File: config.mk
export PLATFORM = asap7
export DESIGN_NAME = mem_bus_arbiter
export DESIGN_NICKNAME = d
export VERILOG_FILES = /design/src/rtl/mem_bus_arbiter.sv
export SDC_FILE = /design/constraint.sdc
export NUM_CORES = 1
export LEC_CHECK = 0
export BUFFER_PORTS_ARGS = -buffer_cell BUFx3_ASAP7_75t_R
export CORE_AREA = 0.5 0.5 10.4 10.6
export CORNER = TC
export DETAILED_ROUTE_END_ITERATION = 8
export DIE_AREA = 0 0 10.9 11.1
export HOLD_SLACK_MARGIN = 5.0
export PLACE_DENSITY = 0.71
export SLEW_MARGIN = 20
export SYNTH_ARGS = -nofsm -noshare
export SYNTH_HDL_FRONTEND = slang
export SYNTH_SLANG_ARGS = --single-unit
File: constraint.sdc
# times in ps, capacitances in fF
create_clock -name clk -period 235 [get_ports clk]
set_clock_uncertainty 10 [all_clocks]
set_input_delay 35.25 -clock clk [delete_from_list [all_inputs] [get_ports clk]]
set_output_delay 35.25 -clock clk [all_outputs]
set_load 3 [all_outputs]
File: src/rtl/mem_bus_arbiter.sv
// Round-robin arbiter sharing one valid/ready memory bus between the core (port 0) and a host requester (port 1).
// Optional watchdog abort of unacknowledged transactions is enabled by defining MEM_ARB_TIMEOUT_EN.
module mem_bus_arbiter #(
    parameter int RR_RESET_LAST = 1
`ifdef MEM_ARB_TIMEOUT_EN
    , parameter int TIMEOUT_CYCLES = 64
`endif
) (
    input  logic        clk,
    input  logic        resetn,
    input  logic        m0_valid,
    input  logic        m0_instr,
    input  logic [31:0] m0_addr,
    input  logic [31:0] m0_wdata,
    input  logic [3:0]  m0_wstrb,
    output logic        m0_ready,
    output logic [31:0] m0_rdata,
    input  logic        m1_valid,
    input  logic [31:0] m1_addr,
    input  logic [31:0] m1_wdata,
    input  logic [3:0]  m1_wstrb,
    output logic        m1_ready,
    output logic [31:0] m1_rdata,
    output logic        s_valid,
    output logic        s_instr,
    output logic [31:0] s_addr,
    output logic [31:0] s_wdata,
    output logic [3:0]  s_wstrb,
    input  logic        s_ready,
    input  logic [31:0] s_rdata,
    output logic [1:0]  grant,
    output logic        timeout
);

    // Handshake: a transfer completes on a cycle where s_valid and s_ready are both high;
    // requesters hold valid and payload stable until their ready pulse.
    typedef enum logic [1:0] {
        ST_IDLE = 2'd0,
        ST_GNT0 = 2'd1,
        ST_GNT1 = 2'd2
    } state_t;

    state_t r_state;
    state_t w_state_nxt;
    logic   r_last;
    logic   w_last_nxt;
    logic   w_gnt0;
    logic   w_gnt1;
    logic   w_mvalid;
    logic   w_abort;
    logic   w_ack;
    logic [31:0] w_rdata;

    assign w_gnt0   = (r_state == ST_GNT0);
    assign w_gnt1   = (r_state == ST_GNT1);
    assign w_mvalid = (w_gnt0 & m0_valid) | (w_gnt1 & m1_valid);

`ifdef MEM_ARB_TIMEOUT_EN
    logic [15:0] r_wd_cnt;

    assign w_abort = w_mvalid & ~s_ready & (r_wd_cnt == 16'(TIMEOUT_CYCLES - 1));

    // Counter is zero on the first grant cycle and counts stalled grant cycles after that.
    always_ff @(posedge clk) begin
        if (!resetn || r_state == ST_IDLE || w_state_nxt == ST_IDLE) begin
            r_wd_cnt <= 16'd0;
        end else begin
            r_wd_cnt <= r_wd_cnt + 16'd1;
        end
    end
`else
    assign w_abort = 1'b0;
`endif

    always_comb begin
        w_state_nxt = r_state;
        w_last_nxt  = r_last;
        case (r_state)
            ST_IDLE: begin
                if (m0_valid && m1_valid) begin
                    w_state_nxt = r_last ? ST_GNT0 : ST_GNT1;
                end else if (m0_valid) begin
                    w_state_nxt = ST_GNT0;
                end else if (m1_valid) begin
                    w_state_nxt = ST_GNT1;
                end
            end
            ST_GNT0, ST_GNT1: begin
                // A requester that abandons its request loses the grant without moving the pointer.
                if (!w_mvalid) begin
                    w_state_nxt = ST_IDLE;
                end else if (s_ready || w_abort) begin
                    w_state_nxt = ST_IDLE;
                    w_last_nxt  = w_gnt1;
                end
            end
            default: w_state_nxt = ST_IDLE;
        endcase
    end

    always_ff @(posedge clk) begin
        if (!resetn) begin
            r_state <= ST_IDLE;
            r_last  <= 1'(RR_RESET_LAST);
        end else begin
            r_state <= w_state_nxt;
            r_last  <= w_last_nxt;
        end
    end

    assign s_valid = resetn & w_mvalid;
    assign s_instr = resetn & w_gnt0 & m0_instr;
    assign s_addr  = w_gnt1 ? m1_addr  : m0_addr;
    assign s_wdata = w_gnt1 ? m1_wdata : m0_wdata;
    assign s_wstrb = w_gnt1 ? m1_wstrb : m0_wstrb;

    assign w_ack   = s_valid & (s_ready | w_abort);
    assign w_rdata = w_abort ? 32'hDEAD_BEEF : s_rdata;

    assign m0_ready = w_ack & w_gnt0;
    assign m1_ready = w_ack & w_gnt1;
    assign m0_rdata = (resetn & w_gnt0) ? w_rdata : 32'd0;
    assign m1_rdata = (resetn & w_gnt1) ? w_rdata : 32'd0;
    assign grant    = resetn ? {w_gnt1, w_gnt0} : 2'b00;
    assign timeout  = resetn & w_abort;

endmodule
==> results of run 1 <==
==> metal layers <==
| layer | up-vias | GRT usage | wire length, um |
|---|---|---|---|
| M7 | - | 0 | 0 |
| M3 | 425 | 0.235 | 622 |
| M6 | 0 | 0 | 0 |
| M5 | 0 | 0.0493 | 107 |
| M1 | 1573 | - | - |
| M2 | 1945 | 0.224 | 424 |
| M4 | 159 | 0.0750 | 212 |
==> registers in the layout, summed over array words and instances (netlist names) <==
| signal | flops |
|---|---|
| r_state | 2 |
| r_last | 1 |
==> stage by stage <==
stage	setup TNS, ps	hold WS, ps
after global placement	-425	43.6
after CTS	-4262	7.58
final	-4980	8.17
after floorplan	0	27.3
after global routing	-5793	8.27
after detailed placement	-691	44.2
==> logic make-up (layout without fill, tap and decap cells) <==
| group | after synthesis | count (layout) |
|---|---|---|
| buffers and inverters | 36 | 358 |
| AND/OR/NAND/NOR | 149 | 157 |
| AO/OA/AOI/OAI | 71 | 71 |
| other | 1 | 1 |
| flip-flops | 3 | 3 |
==> path summary, 6_finish.rpt <==
| path | from | depth (start not counted) | end | slack (ps) |
|---|---|---|---|---|
| max | r_state[1]$_SDFFE_PN0P_ | 6 | s_wdata[20] | -47 |
| min | m0_valid | 2 | r_state[0]$_SDFFE_PN0P_ | 8 |
| max reg2reg | r_state[0]$_SDFFE_PN0P_ | 7 | r_last$_SDFFE_PN1P_ | -0.09 |
| min reg2reg | r_last$_SDFFE_PN1P_ | 2 | r_last$_SDFFE_PN1P_ | 67 |
==> cells in the mapped netlist <==
master,number
AND3x4,2
AND2x2,68
AND4x2,1
BUFx12f,1
BUFx2,9
TIELOx1,1
NAND2x1,1
INVx2,1
DFFHQNx1,3
INVx4,1
OA21x2,1
BUFx3,10
INVx1,4
OR3x1,1
NOR3x1,1
BUFx4f,8
AND3x1,70
NAND2x2,1
AO21x1,35
AO211x2,1
BUFx6f,2
AO21x2,33
AOI21x1,1
OR4x1,1
AND4x1,3
==> cell type report <==
type / instances / area [um2]
well taps: 74 / 2.16
tie cells: 1 / 0.0437
repair buffers: 347 / 37.4
clock buffers: 4 / 0.292
fillers: 484 / 32.7
inverters: 6 / 0.379
flip-flops and latches: 3 / 0.889
repair inverters: 1 / 0.0875
multi-input cells: 228 / 24.3
==> report_power, final <==
part	internal (mW)	switching (mW)	total, mW
sequential	0.0163	0.000797	0.0171
combinational	0.188	0.120	0.308
clock	0.0170	0.00920	0.0262
==> timing repair <==
action	in CTS	in global routing
resized for setup	98	88
setup buffers	3	9
setup endpoints to repair	138	138
hold endpoints to repair	0	0
pin swaps	45	32
cloned	6	12
==> results by group, run 1 <==
Outcome
  • Outcome: finished with violations
  • Failing checks: setup timing

Layout
  • Final instance area: 65.5 um2
  • P&R area growth vs syn: 166%
  • Final core occ: 0.667
  • Most frequent cells in the layout: BUFx3 (249), BUFx6f (89), AND3x1 (70), AND2x4 (39), AO21x1 (35)
  • Fin cells: 664
  • Most common cell after layout, fill and taps aside: BUFx3
  • Count of nets after finishing: 765
  • Layout cell share with drive strength beyond 1: 0.797
  • Ant. Diodes: 0

STA
  • Hold Vio Cnt, Final: 0
  • Worst slew pin tran: 50.1 ps
  • Final Cycle Share: 1.20
  • Post-route setup slack: -46.8 ps
  • Max-slew violations: 0
  • RSZ-0062 raised after global routing: yes
  • Final min period: 282 ps
  • # setup viols final: 139
  • F_max: 3550 MHz
  • Slew margin rel.: 0.843

Floorplanning
  • Rows: 37
  • DIE WIDTH: 10.9 um
  • Die ar.: 121 um2
  • Core Footprint: 98.2 um2
  • Die height: 11.1 um
  • Top Ports: 313
  • Initial core utilization: 0.251

Synthesis
  • Mean Syn Cell Area: 0.0947 um2
  • Cell count after synthesis: 260
  • Adder-cell area share of the yosys netlist: 0
  • Post-synthesis net count: 434
  • #FFs+latches synth: 3
  • Yosys cell types: 25
  • XOR/XNOR Fraction of Synth Area: 0
  • Warnings from Yosys: 1
  • Simple-Gate Fraction of Synth Area: 0.548
  • Largest family of logic cells by synthesized area: simple AND/OR/NAND/NOR gates
  • Top post-synthesis cells by area: AND3x1 (25%), AND2x2 (24%), AO21x2 (14%)
  • Complex-gate fraction of the synthesized area: 0.279
  • Post-synth top area cell: AND3x1
  • Area of the mapped netlist: 24.6 um2
  • Sequential fraction of the synthesis area: 0.0355
  • Yosys top cell area share: 0.249

Clocking
  • CTS tree: built
  • Cts bufs inserted: 3
  • Worst-path clk slew: 12 ps
  • Hold-fix buffers, CTS: 0
  • Clock Tree Root: BUFx2
  • Worst-Skew Late Latency: 36 ps
  • Max clock buf depth: 2
  • Clock Sinks: 3
  • H-tree levels: 1

Global routing
  • Number of global-route vias before repair: 4005
  • Largest net degree at the start of global routing: 48
  • Total grt overflow: 0
  • Overall Global Routing Usage: 0.119
  • First-pass GRT wire length: 1900 um

Setup path
  • Critical Path RT: 190 ps
  • Startpoint types: register
  • Critical Path End Type: output pin
  • CP max FO: 22
  • Delay-heaviest family, CP: buffers and inverters
  • CP Buf/Inv Count: 4
  • Dominant cell type by count on the critical path: BUFx6f
  • Critical path's slowest cell: DFFHQNx1
  • Max incr delay on CP: 62 ps
  • Worst-path cell chain: INVx4 > BUFx6f > BUFx24 > AND3x1 > AO21x2 > BUFx6f
  • Critical Path AT: 237 ps
  • Kind of critical path: reg2out

Placed design
  • Dpl ws: -13.2 ps
  • Placed Cells: 630
  • Port Buf Inserts: 311
  • Area post-placement: 52.9 um2
  • Hpwl dp: 938 um
  • Gp weighted congestion: 0.645

Routing
  • Drc violations: 0
  • Via density: 6.18
  • Routed length per instance: 2.06 um
  • Wirelength, routed: 1370 um
  • 1st-iter DRT viols: 47
  • Final antenna-violating net count: 0
  • DR pass1 iterations: 4
  • Total vias in the final route: 4102

Power
  • Total power: 0.352 mW
  • Static Leakage: 92.6 nW
  • VDD IR-drop max: 0.00232 V
  • Power Density: 5370 nW/um2

Worst hold path
  • Worst min path class: in2reg

Run
  • Max-Cap Viols: 0
Note: power is estimated with default switching activity, not from simulation.
==> run 2, diff against run 1 <==
--- a/config.mk
+++ b/config.mk
@@ -10,9 +10,9 @@
 export CORNER = TC
 export DETAILED_ROUTE_END_ITERATION = 8
 export DIE_AREA = 0 0 10.9 11.1
+export GPL_TIMING_DRIVEN = 0
 export HOLD_SLACK_MARGIN = 5.0
 export PLACE_DENSITY = 0.71
-export SLEW_MARGIN = 20
 export SYNTH_ARGS = -nofsm -noshare
 export SYNTH_HDL_FRONTEND = slang
 export SYNTH_SLANG_ARGS = --single-unit
==> run 2 against run 1 <==
Against the previous run: the flow still finishes with violations (setup timing); via count decreased by 3.4%; worst hold slack improved by 0.61 ps; sequential cell count unchanged; non-clock buffer count increased by 10; clock power decreased by 2%; wire length decreased by 0.95%; total power decreased by 3.4%; utilization increased by 0.64 points; clock-buffer cell count unchanged; sequential power increased by 5%; maximum frequency increased by 0.34%; critical path type unchanged; largest cell class unchanged; highest routed layer unchanged.
==> results by group, run 2 (synthesis gave the netlist of run 1 again) <==
Outcome
  • Outcome: finished with violations
  • Failing checks: setup timing

Layout
  • P&R area growth vs syn: 168%
  • Most common cell after layout, fill and taps aside: BUFx3
  • Largest regs: r_state (2), r_last (1)
  • Largest register FFs: 2 (unchanged)
  • Number of fill cells in the layout: 505 (+4.3%)
  • Layout cell share with drive strength beyond 1: 0.797 (about the same)
  • Final instance area: 66.1 um2 (+0.96%)
  • Most frequent cells in the layout: BUFx3 (234), BUFx6f (110), AND3x1 (70), AND2x4 (63), AO21x1 (35)
  • Multi-input gate area in the final layout: 24.2 um2 (-0.12%)
  • Largest Register: r_state
  • Count of nets after finishing: 767 (+0.26%)
  • Reg area: 0.889 um2 (unchanged)
  • Ant. Diodes: 0 (unchanged)

STA
  • Hold Vio Cnt, Final: 0 (unchanged)
  • Slew margin rel.: 0.840 (-0.00329)
  • Post-route setup slack: -45.8 ps (+0.955 ps)
  • Worst slew pin tran: 51.2 ps (+1.05 ps)
  • F_max: 3560 MHz (+0.34%)
  • # setup viols final: 138 (-0.72%)
  • Max-slew violations: 0 (unchanged)
  • Final Cycle Share: 1.19 (-0.00406)
  • RSZ-0062 raised after global routing: yes
  • Final min period: 281 ps (-0.955 ps)

Setup path
  • Startpoint types: register
  • Critical Path AT: 236 ps (about the same)
  • Critical Path End Type: output pin
  • CP max FO: 10 (-55%)
  • Critical Path RT: 190 ps (about the same)
  • Kind of critical path: reg2out

Placed design
  • Port Buf Inserts: 311 (unchanged)
  • Hpwl dp: 1000 um (+7.0%)
  • Dpl ws: -20.9 ps (-7.76 ps)
  • Gp weighted congestion: 0.626 (-3.0%)
  • Area post-placement: 54.0 um2 (+2.0%)

Clocking
  • Max clock buf depth: 2 (unchanged)
  • Clock Sinks: 3 (unchanged)
  • Clock Tree Root: BUFx2
  • Cts bufs inserted: 3 (unchanged)
  • CTS tree: built
  • Worst-Skew Late Latency: 35 ps (about the same)
  • H-tree levels: 1 (unchanged)
  • Hold-fix buffers, CTS: 0 (unchanged)
  • Worst-path clk slew: 10 ps (-2 ps)

Routing
  • M4 WL: 231 um (+9.0%)
  • Routed wl M3: 609 um (-2.1%)
  • Via density: 5.95 (-3.7%)
  • Wirelength, routed: 1350 um (-0.95%)
  • Total vias in the final route: 3964 (-3.4%)
  • DR pass1 iterations: 4 (unchanged)
  • 1st-iter DRT viols: 46 (-2.1%)
  • Drc violations: 0 (unchanged)
  • Final antenna-violating net count: 0 (unchanged)
  • M2 Routed Length: 398 um (-6.1%)
  • Routed length per instance: 2.03 um (-1.2%)

Floorplanning
  • Core Footprint: 98.2 um2 (unchanged)
  • DIE WIDTH: 10.9 um (unchanged)
  • Top Ports: 313 (unchanged)
  • Rows: 37 (unchanged)
  • Initial core utilization: 0.251 (unchanged)
  • Die ar.: 121 um2 (unchanged)
  • Die height: 11.1 um (unchanged)

Power
  • VDD IR-drop max: 0.00205 V (-11%)
  • Power Density: 5140 nW/um2 (-4.3%)
  • Static Leakage: 97.1 nW (+4.9%)
  • Total power: 0.340 mW (-3.4%)

Global routing
  • Total grt overflow: 0 (unchanged)
  • Overall Global Routing Usage: 0.125 (+0.00567)
  • First-pass GRT wire length: 1970 um (+3.7%)
  • Largest net degree at the start of global routing: 11 (-77%)
  • Number of global-route vias before repair: 4113 (+2.7%)

Run
  • Max-Cap Viols: 0 (unchanged)

Worst hold path
  • Worst min path class: in2reg
run 2: changes by cell type in the layout (fill, tap and decap cells not counted), moves of 3 or more:
cell | previous run | this run
AND2x2 | 29 | 5
BUFx4f | 0 | 3
BUFx2 | 4 | 11
BUFx6f | 89 | 110
AND3x4 | 10 | 3
BUFx3 | 249 | 234
BUFx12f | 7 | 3
AND2x4 | 39 | 63
run 2: layout make-up:
class,count,share of cell area
Buffer,30,0.0615
Clock buffer,4,0.00441
Inverter,6,0.00485
Multi-Input combinational cell,221,0.367
Sequential cell,3,0.0135
Tap cell,74,0.0326
Tie cell,1,0.000662
Timing Repair Buffer,327,0.516
run 2: repair_timing:
item                                    CTS  global route
endpoints found under the setup margin  138           138
pin swaps                                11            35
setup buffers                             6             3
gates cloned                              4             4
gates resized for setup                 148            60
run 2: worst paths after layout:
check	from	to	slack, ps	cells after the start
setup / recovery	r_state[0]$_SDFFE_PN0P_	s_wdata[2]	-46	5
hold / removal	m0_valid	r_state[0]$_SDFFE_PN0P_	9	2
setup reg to reg	r_state[0]$_SDFFE_PN0P_	r_state[0]$_SDFFE_PN0P_	26	6
hold reg to reg	r_last$_SDFFE_PN1P_	r_last$_SDFFE_PN1P_	68	2
run 2: through the flow:
| stage | hold slack (ps) | setup TNS (ps) | utilization | std cells |
|---|---|---|---|---|
| after global routing | 9.40 | -6279 | 0.673 | 666 |
| after floorplan | 27.3 | 0 | - | 260 |
| after global placement | 47.4 | -1595 | 0.550 | 645 |
| final | 8.78 | -5511 | 0.673 | 666 |
| after CTS | 7.66 | -5409 | 0.635 | 659 |
| after detailed placement | 47.3 | -1618 | 0.550 | 645 |
run 2: power by group:
part           internal [mW]  leakage [nW]  switching, mW
clock                 0.0169         0.273        0.00864
sequential            0.0164         0.716        0.00149
combinational          0.180          96.1          0.116
total                  0.213          97.1          0.126
run 2: layer usage:
metal	vias up	track usage	share of wire
M1	1563	-	-
M2	1833	0.235	0.29
M3	406	0.246	0.45
M4	162	0.0770	0.17
M5	0	0.0531	0.084
M6	0	0	0
M7	-	0	0
run 2: worst max-delay path, stage by stage, from the launching register on:
cell and delay (ps):
DFFHQNx2 78, BUFx6f 32, BUFx6f 22, AND3x1 17
AO21x2 26, BUFx3 21
==> run 3, diff against run 2 <==
--- a/config.mk
+++ b/config.mk
@@ -6,13 +6,14 @@
 export NUM_CORES = 1
 export LEC_CHECK = 0
 export BUFFER_PORTS_ARGS = -buffer_cell BUFx3_ASAP7_75t_R
-export CORE_AREA = 0.5 0.5 10.4 10.6
+export CORE_AREA = 0.5 0.5 10.2 10.4
 export CORNER = TC
 export DETAILED_ROUTE_END_ITERATION = 8
-export DIE_AREA = 0 0 10.9 11.1
+export DIE_AREA = 0 0 10.7 10.9
 export GPL_TIMING_DRIVEN = 0
 export HOLD_SLACK_MARGIN = 5.0
-export PLACE_DENSITY = 0.71
+export PLACE_DENSITY = 0.73
 export SYNTH_ARGS = -nofsm -noshare
 export SYNTH_HDL_FRONTEND = slang
 export SYNTH_SLANG_ARGS = --single-unit
+export TNS_END_PERCENT = 100
==> constraint.sdc (replaced) <==
# times in ps, capacitances in fF
create_clock -name clk -period 360 [get_ports clk]
set_clock_uncertainty 10 [all_clocks]
set_input_delay 54 -clock clk [delete_from_list [all_inputs] [get_ports clk]]
set_output_delay 54 -clock clk [all_outputs]
set_load 3 [all_outputs]
==> run 3 against run 2 <==
Against the previous run: the flow now finishes without violations; sequential share of layout area up 0.27 points; sequential cell count unchanged; wire length down 17%; sequential power down 36%; worst hold slack better by 20 ps; non-clock buffer count down 16; critical path depth up 1; utilization down 9.3 points; clock-buffer cell count unchanged; total power down 44%; register-to-register slack better by 140 ps; largest cell class unchanged.
==> results by group, run 3 (synthesis gave the netlist of run 1 again) <==
Routing
  • Total vias in the final route: 3755 (-5.3%)
  • Drc violations: 0 (unchanged)
  • Wirelength, routed: 1120 um (-17%)
  • Final antenna-violating net count: 0 (unchanged)
  • Via density: 5.80 (-2.5%)
  • Routed length per instance: 1.73 um (-15%)
  • DR pass1 iterations: 3 (-1)
  • 1st-iter DRT viols: 79 (+72%)

Global routing
  • Total grt overflow: 0 (unchanged)
  • Grt peak-use layer: M2
  • Overall Global Routing Usage: 0.112 (-0.0132)
  • Largest net degree at the start of global routing: 11 (unchanged)
  • M3 usage: 0.202 (-0.0439)
  • Number of global-route vias before repair: 3822 (-7.1%)
  • GR Util M4: 0.0753 (-0.00172)
  • First-pass GRT wire length: 1730 um (-12%)
  • Global routing usage on M2: 0.220 (-0.0148)

Setup path
  • Critical Path AT: 246 ps (+10 ps)
  • Startpoint types: register
  • Critical path's slowest cell: DFFHQNx1
  • Worst-path cell chain: INVx4 > NAND2x2 > BUFx6f > BUFx4f > AO21x2 > BUFx3
  • Critical Path Start: r_state[1]$_SDFFE_PN0P_
  • CP max FO: 10 (unchanged)
  • Critical Path End Type: output pin
  • Max incr delay on CP: 69 ps (-9 ps)
  • Kind of critical path: reg2out
  • R2r startpoint: r_state[1]$_SDFFE_PN0P_
  • Critical Path RT: 296 ps (+106 ps)

Power
  • Comb power frac: 0.854 (-0.018)
  • VDD IR-drop max: 0.000868 V (-58%)
  • Part of the power in registers: 0.060 (+0.007)
  • Power Density: 3530 nW/um2 (-31%)
  • NetSw: 0.0730 mW (-42%)
  • Switching part of the total: 0.381 (+0.00946)
  • Internal power: 0.118 mW (-44%)
  • Power share of the clock group: 0.086 (+0.011)
  • Static Leakage: 66.9 nW (-31%)

Placed design
  • Hpwl dp: 1010 um (+0.64%)
  • Port Buf Inserts: 311 (unchanged)
  • Gp weighted congestion: 0.600 (-4.0%)

Floorplanning
  • Die height: 10.9 um (-1.8%)
  • Top Ports: 313 (unchanged)
  • Rows: 36 (-2.7%)
  • DIE WIDTH: 10.7 um (-1.8%)
  • Initial core utilization: 0.264 (+0.0128)
  • Core Footprint: 93.4 um2 (-4.8%)
  • Die ar.: 117 um2 (-3.6%)

STA
  • Max-slew violations: 0 (unchanged)
  • RSZ-0062 raised after global routing: no
  • Final min period: 310 ps
  • F_max: 3230 MHz
  • Slew margin rel.: 0.802 (-0.0386)
  • Setup TNS: 0 ps (+5511 ps)
  • # setup viols final: 0 (-100%)
  • Final Cycle Share: 0.861
  • Worst slew pin tran: 63.5 ps (+12.3 ps)
  • Hold Vio Cnt, Final: 0 (unchanged)

Clocking
  • Clock Tree Root: BUFx2
  • Worst-path clk slew: 10 ps (about the same)
  • Cts bufs inserted: 3 (unchanged)
  • CTS tree: built
  • Hold-fix buffers, CTS: 0 (unchanged)
  • Post-cts resize count: 0 (-100%)
  • Worst-Skew Late Latency: 35 ps (about the same)
  • Clock Sinks: 3 (unchanged)
  • H-tree levels: 1 (unchanged)
  • Post-CTS Setup Inserts: 0 (-6)
  • Max clock buf depth: 2 (unchanged)

Layout
  • Ant. Diodes: 0 (unchanged)
  • Most common cell after layout, fill and taps aside: BUFx3
  • Number of fill cells in the layout: 511 (+1.2%)
  • Largest register FFs: 2 (unchanged)
  • Largest Register: r_state
  • Count of nets after finishing: 750 (-2.2%)
  • Layout cell share with drive strength beyond 1: 0.790 (-0.00773)
  • Final core occ: 0.580 (-0.0929)
  • Most frequent cells in the layout: BUFx3 (321), AND3x1 (70), AND2x2 (68), AO21x1 (35), AO21x2 (33)
  • P&R area growth vs syn: 120%
  • Largest regs: r_state (2), r_last (1)

Outcome
  • Outcome: finished clean

Worst hold path
  • Worst min path class: in2reg
  • Hold Crit Start: m0_valid

Run
  • Max-Cap Viols: 0 (unchanged)
run 3: path summary, 6_finish.rpt:
kind                                           endpoint  slack [ps]  cells past startpoint
worst max register to register      r_last$_SDFFE_PN1P_         162                      4
worst min register to register  r_state[0]$_SDFFE_PN0P_          62                      1
worst min-delay path            r_state[0]$_SDFFE_PN0P_          29                      2
worst max-delay path                        s_wdata[19]          50                      6
run 3: cell type report:
type                       count  area (um2)  share of cell area
timing repair buffer         311        27.2               0.502
sequential                     3       0.875              0.0161
tap                           72        2.10              0.0387
multi-input combinational    220        20.4               0.376
buffer                        30        3.02              0.0557
clock buffer                   4       0.292             0.00538
tie                            1      0.0437            0.000807
inverter                       6       0.321             0.00592
run 3: power groups by stage:
| stage | combinational [mW] | sequential, mW | clock, mW |
|---|---|---|---|
| detailed placement | 0.164 | 0.0118 | 0 |
| floorplan | 0.0764 | 0.0117 | 0 |
| global placement | 0.163 | 0.0117 | 0 |
| finish | 0.163 | 0.0115 | 0.0164 |
| global route | 0.169 | 0.0116 | 0.0177 |
| CTS | 0.164 | 0.0115 | 0.0168 |
run 3: critical path: cells and delay by family (launching register included):
kind            cells  cell delay, ps
buf+inv             4              92
flops               1              69
simple gates        1              23
compound gates      1              23
run 3: routing by layer:
metal | up-vias | routed length [um]
M1 | 1527 | -
M4 | 154 | 227
M3 | 405 | 444
M6 | 0 | 0
M7 | - | 0
M5 | 2 | 100
M2 | 1667 | 349
run 3: through the flow:
stage / std cells / cell area (um2) / setup slack, ps / hold WS (ps) / total power [mW]
floorplan: 260 / 24.6 / 112 / 46.1 / 0.0881
global placement: 643 / 53.9 / 87.9 / 62.2 / 0.175
detailed placement: 643 / 53.9 / 87.4 / 61.8 / 0.176
CTS: 647 / 54.2 / 47.7 / 28.7 / 0.192
global route: 647 / 54.2 / 40.8 / 27.5 / 0.198
finish: 647 / 54.2 / 50.0 / 29.2 / 0.191
